===== src/rtl/branch_resolve_unit.sv =====
// EX-stage branch resolution: turns comparator flags plus the decoded branch type
// into a registered fetch redirect, a multi-cycle wrong-path flush and branch statistics.
module branch_resolve_unit #(
    parameter int PC_W          = 32,
    parameter int IMM_W         = 17,
    parameter int SQUASH_CYCLES = 2
) (
    input  logic              clock,
    input  logic              reset,
    input  logic              ex_valid,
    input  logic              ex_is_bne,
    input  logic              ex_is_blt,
    input  logic [PC_W-1:0]   ex_pc,
    input  logic [IMM_W-1:0]  ex_imm,
    input  logic              cmp_isNotEqual,
    input  logic              cmp_isLessThan,
    input  logic              stall,
    output logic              redirect_valid,
    output logic [PC_W-1:0]   redirect_pc,
    output logic              flush,
    output logic [31:0]       branch_count,
    output logic [31:0]       taken_count
);

    typedef enum logic [1:0] {
        IDLE     = 2'd0,
        REDIRECT = 2'd1,
        SQUASH   = 2'd2
    } state_t;

    localparam logic [2:0] SQ_INIT = 3'(SQUASH_CYCLES - 1);

    state_t          state;
    state_t          state_nxt;
    logic [2:0]      sq;
    logic [2:0]      sq_nxt;
    logic            is_br;
    logic            taken;
    logic            resolve;
    logic [PC_W-1:0] target;

    assign is_br   = ex_is_bne | ex_is_blt;
    assign taken   = (ex_is_bne & cmp_isNotEqual) | (ex_is_blt & cmp_isLessThan);
    // Only IDLE can resolve; anything in EX while redirecting or squashing is wrong-path.
    assign resolve = ex_valid & is_br & ~stall & (state == IDLE);
    assign target  = ex_pc + PC_W'(1) + {{(PC_W-IMM_W){ex_imm[IMM_W-1]}}, ex_imm};

    always_comb begin
        state_nxt = state;
        sq_nxt    = sq;
        case (state)
            IDLE: begin
                if (resolve && taken) begin
                    state_nxt = REDIRECT;
                    sq_nxt    = SQ_INIT;
                end
            end
            REDIRECT: begin
                state_nxt = (sq != 3'd0) ? SQUASH : IDLE;
            end
            SQUASH: begin
                if (!stall) begin
                    sq_nxt = sq - 3'd1;
                    if (sq <= 3'd1) begin
                        state_nxt = IDLE;
                    end
                end
            end
            default: begin
                state_nxt = IDLE;
                sq_nxt    = 3'd0;
            end
        endcase
    end

    // Outputs are flopped from the next-state decode so they carry no input-to-output path.
    always_ff @(posedge clock) begin
        if (!reset) begin
            state          <= IDLE;
            sq             <= 3'd0;
            redirect_valid <= 1'b0;
            flush          <= 1'b0;
            redirect_pc    <= '0;
            branch_count   <= 32'd0;
            taken_count    <= 32'd0;
        end else begin
            state          <= state_nxt;
            sq             <= sq_nxt;
            redirect_valid <= (state_nxt == REDIRECT);
            flush          <= (state_nxt != IDLE);
            if (resolve && taken) begin
                redirect_pc <= target;
            end
            if (resolve) begin
                branch_count <= branch_count + 32'd1;
            end
            if (resolve && taken) begin
                taken_count <= taken_count + 32'd1;
            end
        end
    end

endmodule


===== config.mk =====
export PLATFORM = ihp-sg13g2
export DESIGN_NAME = branch_resolve_unit
export DESIGN_NICKNAME = d
export VERILOG_FILES = /design/src/rtl/branch_resolve_unit.sv
export SDC_FILE = /design/constraint.sdc
export NUM_CORES = 1
export LEC_CHECK = 0
export BUFFER_PORTS_ARGS = -buffer_cell sg13g2_buf_4
export CAP_MARGIN = 30
export CELL_PAD_IN_SITES_DETAIL_PLACEMENT = 1
export CELL_PAD_IN_SITES_GLOBAL_PLACEMENT = 1
export CORE_ASPECT_RATIO = 1.25
export CORE_MARGIN = 30
export CORE_UTILIZATION = 47
export DETAILED_ROUTE_END_ITERATION = 8
export PLACE_DENSITY = 0.95
export SYNTH_ARGS = -nofsm -noshare
export SYNTH_HDL_FRONTEND = slang
export SYNTH_SLANG_ARGS = --single-unit

===== constraint.sdc =====
create_clock -name clock -period 3.4 [get_ports clock]
set_input_delay 0.51 -clock clock [delete_from_list [all_inputs] [get_ports clock]]
set_output_delay 0.51 -clock clock [all_outputs]
set_load 0.01 [all_outputs]

## Word-level counts from Yosys, hierarchy flattened

Cells that the tools add are included.

| cells by class | value |
|---|---|
| bitwise gates (word level) | 9 |
| reduce and logical (&&, ||, !) cells | 5 |
| add/subtract/negate cells | 5 |
| mux-type cells | 8 |
| $lt $le $gt $ge | 1 |
| eq/ne operators | 5 |

Operators by type and width:

| cell | number |
|---|---|
| adder 32 x 1 -> 32 bit (second input constant) | 3 |
| adder 32 bit | 1 |
| case mux 3 bit (3 select lines) | 1 |
| 2-to-1 mux 2 bit | 4 |
| 2-to-1 mux 3 bit | 2 |
| case mux 2 bit (3 select lines) | 1 |
| AND 1 bit | 5 |
| equality test 2 x 1 -> 1 bit (second input constant) | 2 |
| <= comparator 3 x 1 -> 1 bit (second input constant) | 1 |
| AND reduction 3 bit | 1 |
| nonzero test 3 bit | 1 |
| subtractor 3 x 1 -> 3 bit (second input constant) | 1 |
| equality test 2 bit (second input constant) | 1 |
| logical NOT 2 bit | 1 |
| != test 2 x 1 -> 1 bit (second input constant) | 1 |
| != test 2 bit (second input constant) | 1 |
| NOT 1 bit | 2 |
| OR 1 bit | 2 |
| nonzero test 2 bit | 1 |
| logical AND 1 bit | 1 |

| word-level totals | value |
|---|---|
| input port bits | 57 |
| logic and storage cells | 40 |
| register bits after elaboration | 103 |

## Depth between registers and ports, before layout

Gate-level depths: netlist (run 1).

| logic depth | value |
|---|---|
| word-level depth | 8 |
| gate-level depth with buffers | 14 |
| gate-level depth less buffers | 10 |

## Least setup slack after synthesis (run 1)

Ideal clock, no wire load.

| timing path | value |
|---|---|
| path kind | in2reg |
| start point | in stall |
| end point | reg branch_count[31] |
| stages on the path | 12 |
| path slack | 1.003 ns |
| arrival time | 2.277 ns |
| library setup time | 0.120 ns |
| path through | nand2b_1 > or4_1 > buf_4 > nor4_2 > nand4_1 > nor4_2 > nand4_1 > buf_4 > nor4_2 > nand4_1 > xor2_1 > nor2_2 |

| between the ends | value |
|---|---|
| cells in the longest elaborated chain, start to end | 3 |

RTL lines:

| element | line | text |
|---|---|---|
| start, declared | 17 | `input logic stall,` |
| NOT 1 bit | 45 | `assign resolve = ex_valid & is_br & ~stall & (state == IDLE);` |
| AND 1 bit (2 in series) | 45 |  |
| end signal, assigned | 95 | `branch_count <= branch_count + 32'd1;` |
| end, declared | 21 | `output logic [31:0] branch_count,` |

No other way between the ends.
A chain may end at the register's enable or synchronous reset.

## Worst setup path in the final report (run 1)

Ends and elaborated chain as after synthesis.

==> results of run 1 <==
-- cell families after synthesis --
kind of cell	after synthesis
flip-flops	102
other	1
buffers and inverters	95
multiplexers	2
AO/OA/AOI/OAI	106
AND/OR/NAND/NOR	390
XOR/XNOR	97
-- synth_stat cells --
cell / n / area (um2)
or3_1: 17 / 216
nor2_1: 101 / 733
nand3_1: 55 / 499
a21o_1: 20 / 254
xor2_1: 31 / 450
dfrbpq_1: 102 / 5000
nand4_1: 30 / 327
mux2_1: 2 / 36.3
o21ai_1: 28 / 254
and2_1: 39 / 354
nor2b_1: 4 / 36.3
or4_1: 7 / 102
or2_2: 1 / 10.9
or4_2: 1 / 16.3
and3_1: 5 / 63.5
a22oi_1: 8 / 86.8
nor2_2: 1 / 10.9
xnor2_1: 66 / 958
or2_1: 7 / 63.5
tiehi: 1 / 7.26
inv_1: 39 / 212
nor4_2: 3 / 65.3
nor4_1: 13 / 142
buf_8: 1 / 23.6
nand2b_1: 7 / 63.5
buf_1: 53 / 385
nand3b_1: 9 / 114
a21oi_1: 40 / 363
nand2_1: 60 / 435
a221oi_1: 10 / 145
buf_4: 2 / 29.0
and4_1: 4 / 58.1
nor3_1: 26 / 236
-- critical path, stage by stage --
cell and delay [ps]:
buf_4 60, nand2b_1 120, or4_1 300, nor4_2 230, nand4_1 230, nor4_2 230, nand4_1 440, nor4_2 460
nand4_1 220, xor2_1 140, nor2_2 50
-- report_power, final --
group	total [W]	internal (W)	switching, W
Clock	0.00108	0.000713	0.000371
Combinational	0.000261	0.000108	0.000152
Sequential	0.00165	0.00165	0.00000770
Total	0.00300	0.00247	0.000531
-- metal layers --
metal | wire, um | part of all wire, % | up-vias
Metal4 | 610 | 2.0 | 5
Metal2 | 17500 | 58 | 2786
Metal1 | - | - | 3187
Metal5 | 15 | 0.049 | -
Metal3 | 12300 | 40 | 99
-- flip-flops by register name (all words and copies together), names as in the netlist --
signal / count
redirect_pc: 32
taken_count: 32
state: 2
branch_count: 32
sq: 3
flush: 1
-- through the flow --
| step | std cells | instance area [um2] | util, % |
|---|---|---|---|
| floorplan | 894 | 12500 | - |
| global placement | 1026 | 14500 | 59.2 |
| detailed placement | 1026 | 14500 | 59.2 |
| CTS | 1053 | 15300 | 62.5 |
| global route | 1053 | 15300 | 62.5 |
| finish | 1053 | 15300 | 62.5 |
-- final timing paths --
| kind | from | cells past startpoint | endpoint |
|---|---|---|---|
| setup / recovery | stall | 11 | branch_count[31] |
| hold / removal | redirect_pc[13] | 2 | redirect_pc[13] |
| setup reg to reg | state[1] | 10 | branch_count[31] |
| hold reg to reg | redirect_pc[13] | 2 | redirect_pc[13] |
-- layout make-up --
cell class	count	area (um2)	area share, %
Clock inverter	10	54.4	0.355
Clock buffer	17	749	4.89
Timing Repair Buffer	188	2480	16.2
Sequential cell	102	5000	32.6
Multi-Input combinational cell	595	6090	39.7
Inverter	39	212	1.38
Tie cell	102	740	4.83
==> flow_summary_export.csv, run 1 <==
group,metric,value,unit
critical_path,cp_data_arrival_time,2990,ps
synthesis,syn_area_per_cell,14.8,um2
critical_path,crit_type,"input port to flop",
run_status,violations,"fanout limit",
floorplan,fp.dieH,237,um
floorplan,dieArea,47700,um2
global_route,track_usage,8.55,%
synthesis,synthMuxAreaShare,0.309,%
worst_hold_path,min_path_type,"flop to flop",
synthesis,synth-simple-area-share,30.2,%
cells_and_area,layout-drive-gt1-share,16.8,%
sta,finalHoldViolCount,0,
sta,tns,0,ps
global_route,grt-ovfl-total,0,
place,dp_hpwl,23800,um
cells_and_area,nFillCells,1698,
critical_path,startpoint_type,"input port",
global_route,grt-busiest-layer,"Metal2",
detailed_routing,dr.pass1.iters,4,
pwr,power_per_cell_area,196,nW/um2
clock_tree,clkTransAtPathRegs,30,ps
cells_and_area,fin_nets,1102,
detailed_routing,ant_nets,0,
cells_and_area,layout_common_cells,"154 x buf_4, 102 x dfrbpq_1, 102 x tiehi",
run,maxCapViolations,0,
cells_and_area,layout_commonest_cell,"buf_4",
critical_path,crit_path_max_fanout,7,
clock_tree,cts_buffers,17,
clock_tree,numClockSinks,102,
sta,fin_ws,587,ps
sta,finalSetupViolations,0,
critical_path,cp-end-kind,"flop",
synthesis,ys_ff_latch,102,
clock_tree,cts_setup_buffers,0,
sta,clock_skew,3.36,ps
synthesis,synthDistinctLibCells,33,
global_route,grt_max_degree,17,
clock_tree,clockBufferDepth,2,
global_route,antenna_found_initial,0,
place,place.gp.congestion,0.548,
clock_tree,root_buffer,"buf_8",
floorplan,die_x,201,um
sta,maxSlewHeadroom,82.7,%
critical_path,r2r_slack,590,ps
detailed_routing,drt-initial-drc-count,261,
detailed_routing,wl_per_cell,28.9,um
sta,period_share,82.7,%
pwr,p_total,0.00300,W
global_route,grt_pass1_wl,46100,um
detailed_routing,viasPerCell,5.77,
synthesis,syn_area,11700,um2
sta,hold_ws,297,ps
detailed_routing,vias,6077,
floorplan,start_util,47.9,%
synthesis,synth-xor-area-share,12.0,%
place,port_buffers,154,
clock_tree,htree_levels,4,
sta,worst_slew_pin_slew,435,ps
detailed_routing,wl,30400,um
synthesis,synth_comb_area_leader,"simple AND/OR/NAND/NOR gates",
sta,grt_setup_unrepaired,"false",
pwr,p_leak,555,nW
sta,fin_crit,2810,ps
sta,finalMaxSlewViolations,0,
pwr,ir_worst_vdd,2510,uV
critical_path,critical_path_required,3580,ps
floorplan,core_area,24500,um2
sta,fanout_violations,1,
cells_and_area,n_antenna_cell,0,
global_route,grt_pass1_vias,6448,
floorplan,rows,46,
floorplan,taps,0,
floorplan,io_pins,155,
global_route,grtUsagemetal3,12.1,%
clock_tree,clk_latency,300,ps
synthesis,ys_warn_count,1,
place,pre_cts_ws,394,ps
cells_and_area,area_growth,30.5,%
detailed_routing,drc,0,
clock_tree,cts_resized,0,
synthesis,synth-compound-area-share,9.39,%
clock_tree,cts_tree,"built",
clock_tree,cts_hold_buf,0,
synthesis,yosysSeqAreaShare,42.5,%
sta,max_freq,356,MHz
synthesis,syn_inst,793,
global_route,metal2_usage,23.0,%
run_status,status,"complete, but fails checks",
global_route,metal4_usage,0.234,%
No activity file was read; power rests on OpenSTA's default activity.
==> run 2, diff against run 1 <==
CORE_UTILIZATION = 39   (was 47)
PLACE_DENSITY = 0.85   (was 0.95)
clock period = 2.37 ns   (was 3.4 ns; I/O delays follow)
==> flow_summary_export.csv, run 2 (synthesis gave the netlist of run 1 again) <==
group,metric,value,unit
place,dp_hpwl,23900,um
clock_tree,htree_levels,4,
place,pre_cts_ws,-69.7,ps
detailed_routing,wl_per_cell,27.6,um
global_route,grt_pass1_vias,6447,
critical_path,slowest_delay,260,ps
cells_and_area,layout_commonest_cell,"buf_4",
critical_path,cp-end-kind,"flop",
critical_path,crit_type,"flop to flop",
cells_and_area,layout-drive-gt1-share,16.9,%
pwr,ir_worst_vdd,2430,uV
detailed_routing,route.metal4.wl,525,um
worst_hold_path,min_path_type,"input port to flop",
sta,period_share,91.0,%
detailed_routing,drt-initial-drc-count,379,
critical_path,critical_path_required,2550,ps
clock_tree,clockBufferDepth,2,
sta,worst_slew_pin_slew,374,ps
cells_and_area,fin_nets,1121,
critical_path,critPathBufInv,1,
detailed_routing,viasPerCell,5.65,
critical_path,startpoint_type,"flop",
critical_path,slowest_stage,"or4_1",
floorplan,core_area,29800,um2
cells_and_area,n_antenna_cell,0,
floorplan,fp.dieH,254,um
critical_path,crit_chain,"or2_2 -> or4_1 -> nor4_2 -> nand4_1 -> nor4_2 -> nand4_1 -> nor4_2 -> buf_2 -> nand3_1 -> xor2_1 -> nor2_1",
place,port_buffers,154,
clock_tree,cts_buffers,17,
run_status,status,"complete, but fails checks",
pwr,p_total,0.00431,W
floorplan,taps,0,
sta,maxSlewHeadroom,85.1,%
detailed_routing,metal2Wirelength,17000,um
sta,finalMaxSlewViolations,0,
detailed_routing,maxUsedRoutingLayer,"Metal4",
sta,fin_crit,2160,ps
detailed_routing,drc,0,
sta,max_freq,464,MHz
floorplan,rows,51,
clock_tree,cts_hold_buf,0,
global_route,grt_pass1_wl,45200,um
clock_tree,clkTransAtPathRegs,30,ps
cells_and_area,layout_common_cells,"154 x buf_4, 102 x dfrbpq_1, 102 x tiehi",
pwr,p_leak,878,nW
floorplan,dieArea,54700,um2
clock_tree,numClockSinks,102,
global_route,antenna_found_initial,0,
global_route,grt_max_degree,17,
detailed_routing,wl,29600,um
clock_tree,clk_latency,300,ps
run_status,violations,"fanout limit",
sta,finalHoldViolCount,0,
cells_and_area,nFillCells,2110,
clock_tree,cts_tree,"built",
detailed_routing,ant_nets,0,
place,place.gp.congestion,0.531,
floorplan,start_util,39.4,%
critical_path,crit_family,"simple AND/OR/NAND/NOR gates",
detailed_routing,vias,6059,
detailed_routing,dr.pass1.iters,5,
cells_and_area,area_growth,31.7,%
critical_path,cp_data_arrival_time,2340,ps
cells_and_area,largest_registers,"branch_count x32, redirect_pc x32, taken_count x32",
sta,fin_ws,213,ps
detailed_routing,route.metal3.wl,12100,um
critical_path,crit_top_cell,"nor4_2",
global_route,track_usage,7.21,%
run,maxCapViolations,0,
clock_tree,root_buffer,"buf_8",
sta,finalSetupViolations,0,
sta,clock_skew,5.87,ps
pwr,power_per_cell_area,279,nW/um2
sta,fanout_violations,1,
critical_path,crit_path_max_fanout,7,
global_route,grt-ovfl-total,0,
floorplan,die_x,215,um
floorplan,io_pins,155,
## run 2: cell count changes in the layout (fill, tap and decap cells not counted)
cell	delta
nor2_1	-1
buf_1	+16
nor2_2	+1
buf_2	+3
## run 2: stage by stage
step                      instances  hold WS [ps]  setup TNS (ps)  utilization (%)  cell area, um2
after global routing           1072           259           -3.58             51.9           15500
after global placement         1039           286               0             49.1           14600
after detailed placement       1039           293            -168             49.1           14600
after CTS                      1068           255               0             51.8           15400
final                          1072           275               0             51.9           15500
after floorplan                 894           296               0                -           12500
## run 2: cell type report
type,instances,area [um2],area share [%]
tie cells,102,740,4.78
repair buffers,207,2630,17.0
clock inverters,10,54.4,0.352
multi-input cells,595,6100,39.4
flip-flops and latches,102,5000,32.3
inverters,39,212,1.37
clock buffers,17,749,4.84
## run 2: what timing repair did
| action | CTS | global route |
|---|---|---|
| setup buffers | 2 | 4 |
| endpoints found under the setup margin | 1 | 5 |
| pin swaps | 1 | 5 |
| hold endpoints to repair | 0 | 0 |
| resized for setup | 0 | 1 |
## run 2: worst register-to-register path, stage delays in order (launching register included)
cell      delay [ps]
dfrbpq_1         220
or2_2            170
or4_1            260
nor4_2           130
nand4_1          210
nor4_2           180
nand4_1          200
nor4_2           170
buf_2            150
nand3_1          140
xor2_1           140
nor2_1            60
## run 2: power by group
group          total [W]  internal (W)  switching [W]
clock network    0.00156       0.00102       0.000540
logic           0.000375      0.000158       0.000217
registers        0.00237       0.00236      0.0000110
## run 2: worst paths after layout
| kind | start | end | slack, ps | cells past startpoint |
|---|---|---|---|---|
| worst max register to register | state[0] | branch_count[27] | 210 | 11 |
| worst max-delay path | state[0] | branch_count[27] | 210 | 11 |
| worst min-delay path | ex_pc[28] | redirect_pc[28] | 280 | 3 |
| worst min register to register | redirect_pc[23] | redirect_pc[23] | 300 | 2 |
## run 2: metal layers
layer	track usage [%]	up-vias
Metal1	-	3218
Metal2	19.3	2767
Metal3	10.4	74
Metal4	0	0
Metal5	0	-
==> run 3, diff against run 2 <==
CORE_MARGIN = 17   (was 30)
CORE_UTILIZATION = 47   (was 39)
PLACE_DENSITY = 0.95   (was 0.85)
SETUP_SLACK_MARGIN = 0.05   (was not set)
clock period = 2.6 ns   (was 2.37 ns; I/O delays follow)
==> flow_summary_export.csv, run 3 (synthesis gave the netlist of run 1 again) <==
group,metric,value,unit
run_status,status,"complete, but fails checks",
run_status,violations,"fanout limit",
sta,tns,0,ps
cells_and_area,fin_nets,1114,
clock_tree,cts_hold_buf,0,
detailed_routing,wl,29400,um
clock_tree,numClockSinks,102,
floorplan,fp.dieH,211,um
sta,fin_crit,2380,ps
global_route,track_usage,10.7,%
clock_tree,clkTransAtPathRegs,30,ps
sta,period_share,91.7,%
detailed_routing,route.metal3.wl,11500,um
place,place.gp.congestion,0.522,
detailed_routing,metal2Wirelength,17400,um
global_route,grt-ovfl-total,0,
cells_and_area,n_antenna_cell,0,
place,dp_hpwl,22000,um
critical_path,crit_chain,"or2_2 -> or4_1 -> nor4_2 -> nand4_1 -> nor4_2 -> nand4_1 -> buf_2 -> nor4_2 -> buf_8 -> nand3_1 -> xor2_1 -> nor2_1",
pwr,ir_worst_vdd,2850,uV
sta,finalSetupViolations,0,
detailed_routing,dr.pass1.iters,4,
detailed_routing,maxUsedRoutingLayer,"Metal4",
cells_and_area,layout_common_cells,"154 x buf_4, 102 x dfrbpq_1, 102 x tiehi",
sta,worst_slew_pin_slew,463,ps
sta,finalHoldViolCount,0,
floorplan,rows,46,
floorplan,start_util,47.9,%
cells_and_area,area_growth,31.4,%
floorplan,taps,0,
detailed_routing,vias,6175,
critical_path,crit_top_cell,"nor4_2",
sta,grt_setup_unrepaired,"false",
clock_tree,cts_tree,"built",
critical_path,critical_path_required,2760,ps
detailed_routing,viasPerCell,5.80,
floorplan,die_x,175,um
detailed_routing,ant_nets,0,
cells_and_area,layout-drive-gt1-share,16.9,%
cells_and_area,fin_area,15400,um2
clock_tree,cts_buffers,17,
floorplan,dieArea,37000,um2
clock_tree,htree_levels,4,
detailed_routing,route.metal4.wl,492,um
global_route,grt_pass1_vias,6491,
critical_path,startpoint_type,"flop",
sta,max_freq,419,MHz
floorplan,core_area,24500,um2
sta,clock_skew,7.48,ps
critical_path,cp-end-kind,"flop",
clock_tree,clockBufferDepth,2,
critical_path,cp_data_arrival_time,2550,ps
sta,fin_ws,216,ps
global_route,grt_max_degree,17,
floorplan,io_pins,155,
cells_and_area,largest_registers,"branch_count x32, redirect_pc x32, taken_count x32",
place,placed_cell_area,14600,um2
place,port_buffers,154,
cells_and_area,layout_commonest_cell,"buf_4",
clock_tree,root_buffer,"buf_8",
pwr,power_per_cell_area,256,nW/um2
run,maxCapViolations,0,
detailed_routing,drc,0,
critical_path,crit_path_max_fanout,7,
sta,fanout_violations,1,
detailed_routing,wl_per_cell,27.6,um
global_route,antenna_found_initial,0,
detailed_routing,drt-initial-drc-count,254,
critical_path,slowest_delay,290,ps
global_route,grt_pass1_wl,45600,um
place,pre_cts_ws,10.3,ps
worst_hold_path,min_path_type,"flop to flop",
clock_tree,clk_latency,300,ps
sta,finalMaxSlewViolations,0,
critical_path,crit_type,"flop to flop",
pwr,p_leak,554,nW
sta,maxSlewHeadroom,81.5,%
critical_path,slowest_stage,"or4_1",
-- run 3: cell count changes in the layout (fill, tap and decap cells not counted) --
cell / previous run / this run
buf_1: 50 / 43
buf_2: 3 / 2
buf_8: 1 / 2
nor2_1: 100 / 101
nor2_2: 2 / 1
-- run 3: metrics by stage --
step           instances  hold slack [ps]  util [%]  total power (W)
6_report            1065              296      62.9          0.00395
5_1_grt             1065              296      62.9          0.00408
4_1_cts             1062              298      62.8          0.00396
3_5_place_dp        1034              291      59.4          0.00252
3_3_place_gp        1034              284      59.4          0.00251
2_1_floorplan        894              296         -          0.00238
-- run 3: report_power, final --
part / internal (W) / switching, W / total, W
sequential: 0.00215 / 0.00000998 / 0.00216
combinational: 0.000144 / 0.000197 / 0.000341
clock: 0.000933 / 0.000515 / 0.00145
-- run 3: area by class of cell --
cell class	instances	area, um2
Fill cell	1663	9100
Multi-Input combinational cell	595	6090
Sequential cell	102	5000
Timing Repair Buffer	200	2590
Clock buffer	17	749
Tie cell	102	740
Inverter	39	212
Clock inverter	10	54.4
-- run 3: layer usage --
layer | up-vias | track usage (%)
Metal5 | - | 0
Metal4 | 0 | 0.0363
Metal3 | 84 | 14.8
Metal2 | 2881 | 29.5
Metal1 | 3210 | -
-- run 3: final timing paths --
| path | startpoint | end | cells past startpoint | slack, ps |
|---|---|---|---|---|
| worst min register to register | redirect_pc[7] | redirect_pc[7] | 2 | 300 |
| worst max-delay path | state[0] | branch_count[28] | 12 | 220 |
| worst max register to register | state[0] | branch_count[28] | 12 | 220 |
| worst min-delay path | redirect_pc[7] | redirect_pc[7] | 2 | 300 |
-- run 3: what timing repair did --
item                       in CTS  in global routing
gates resized for setup         0                  0
setup buffers                   1                  3
pin swaps                       1                  3
setup endpoints to repair       3                  6
-- run 3: worst max-delay path: cells and delay by family, from the launching register on --
kind          cells  cell delay [ps]
simple gates      9             1610
buf+inv           2              260
flops             1              230
xor+xnor          1              140
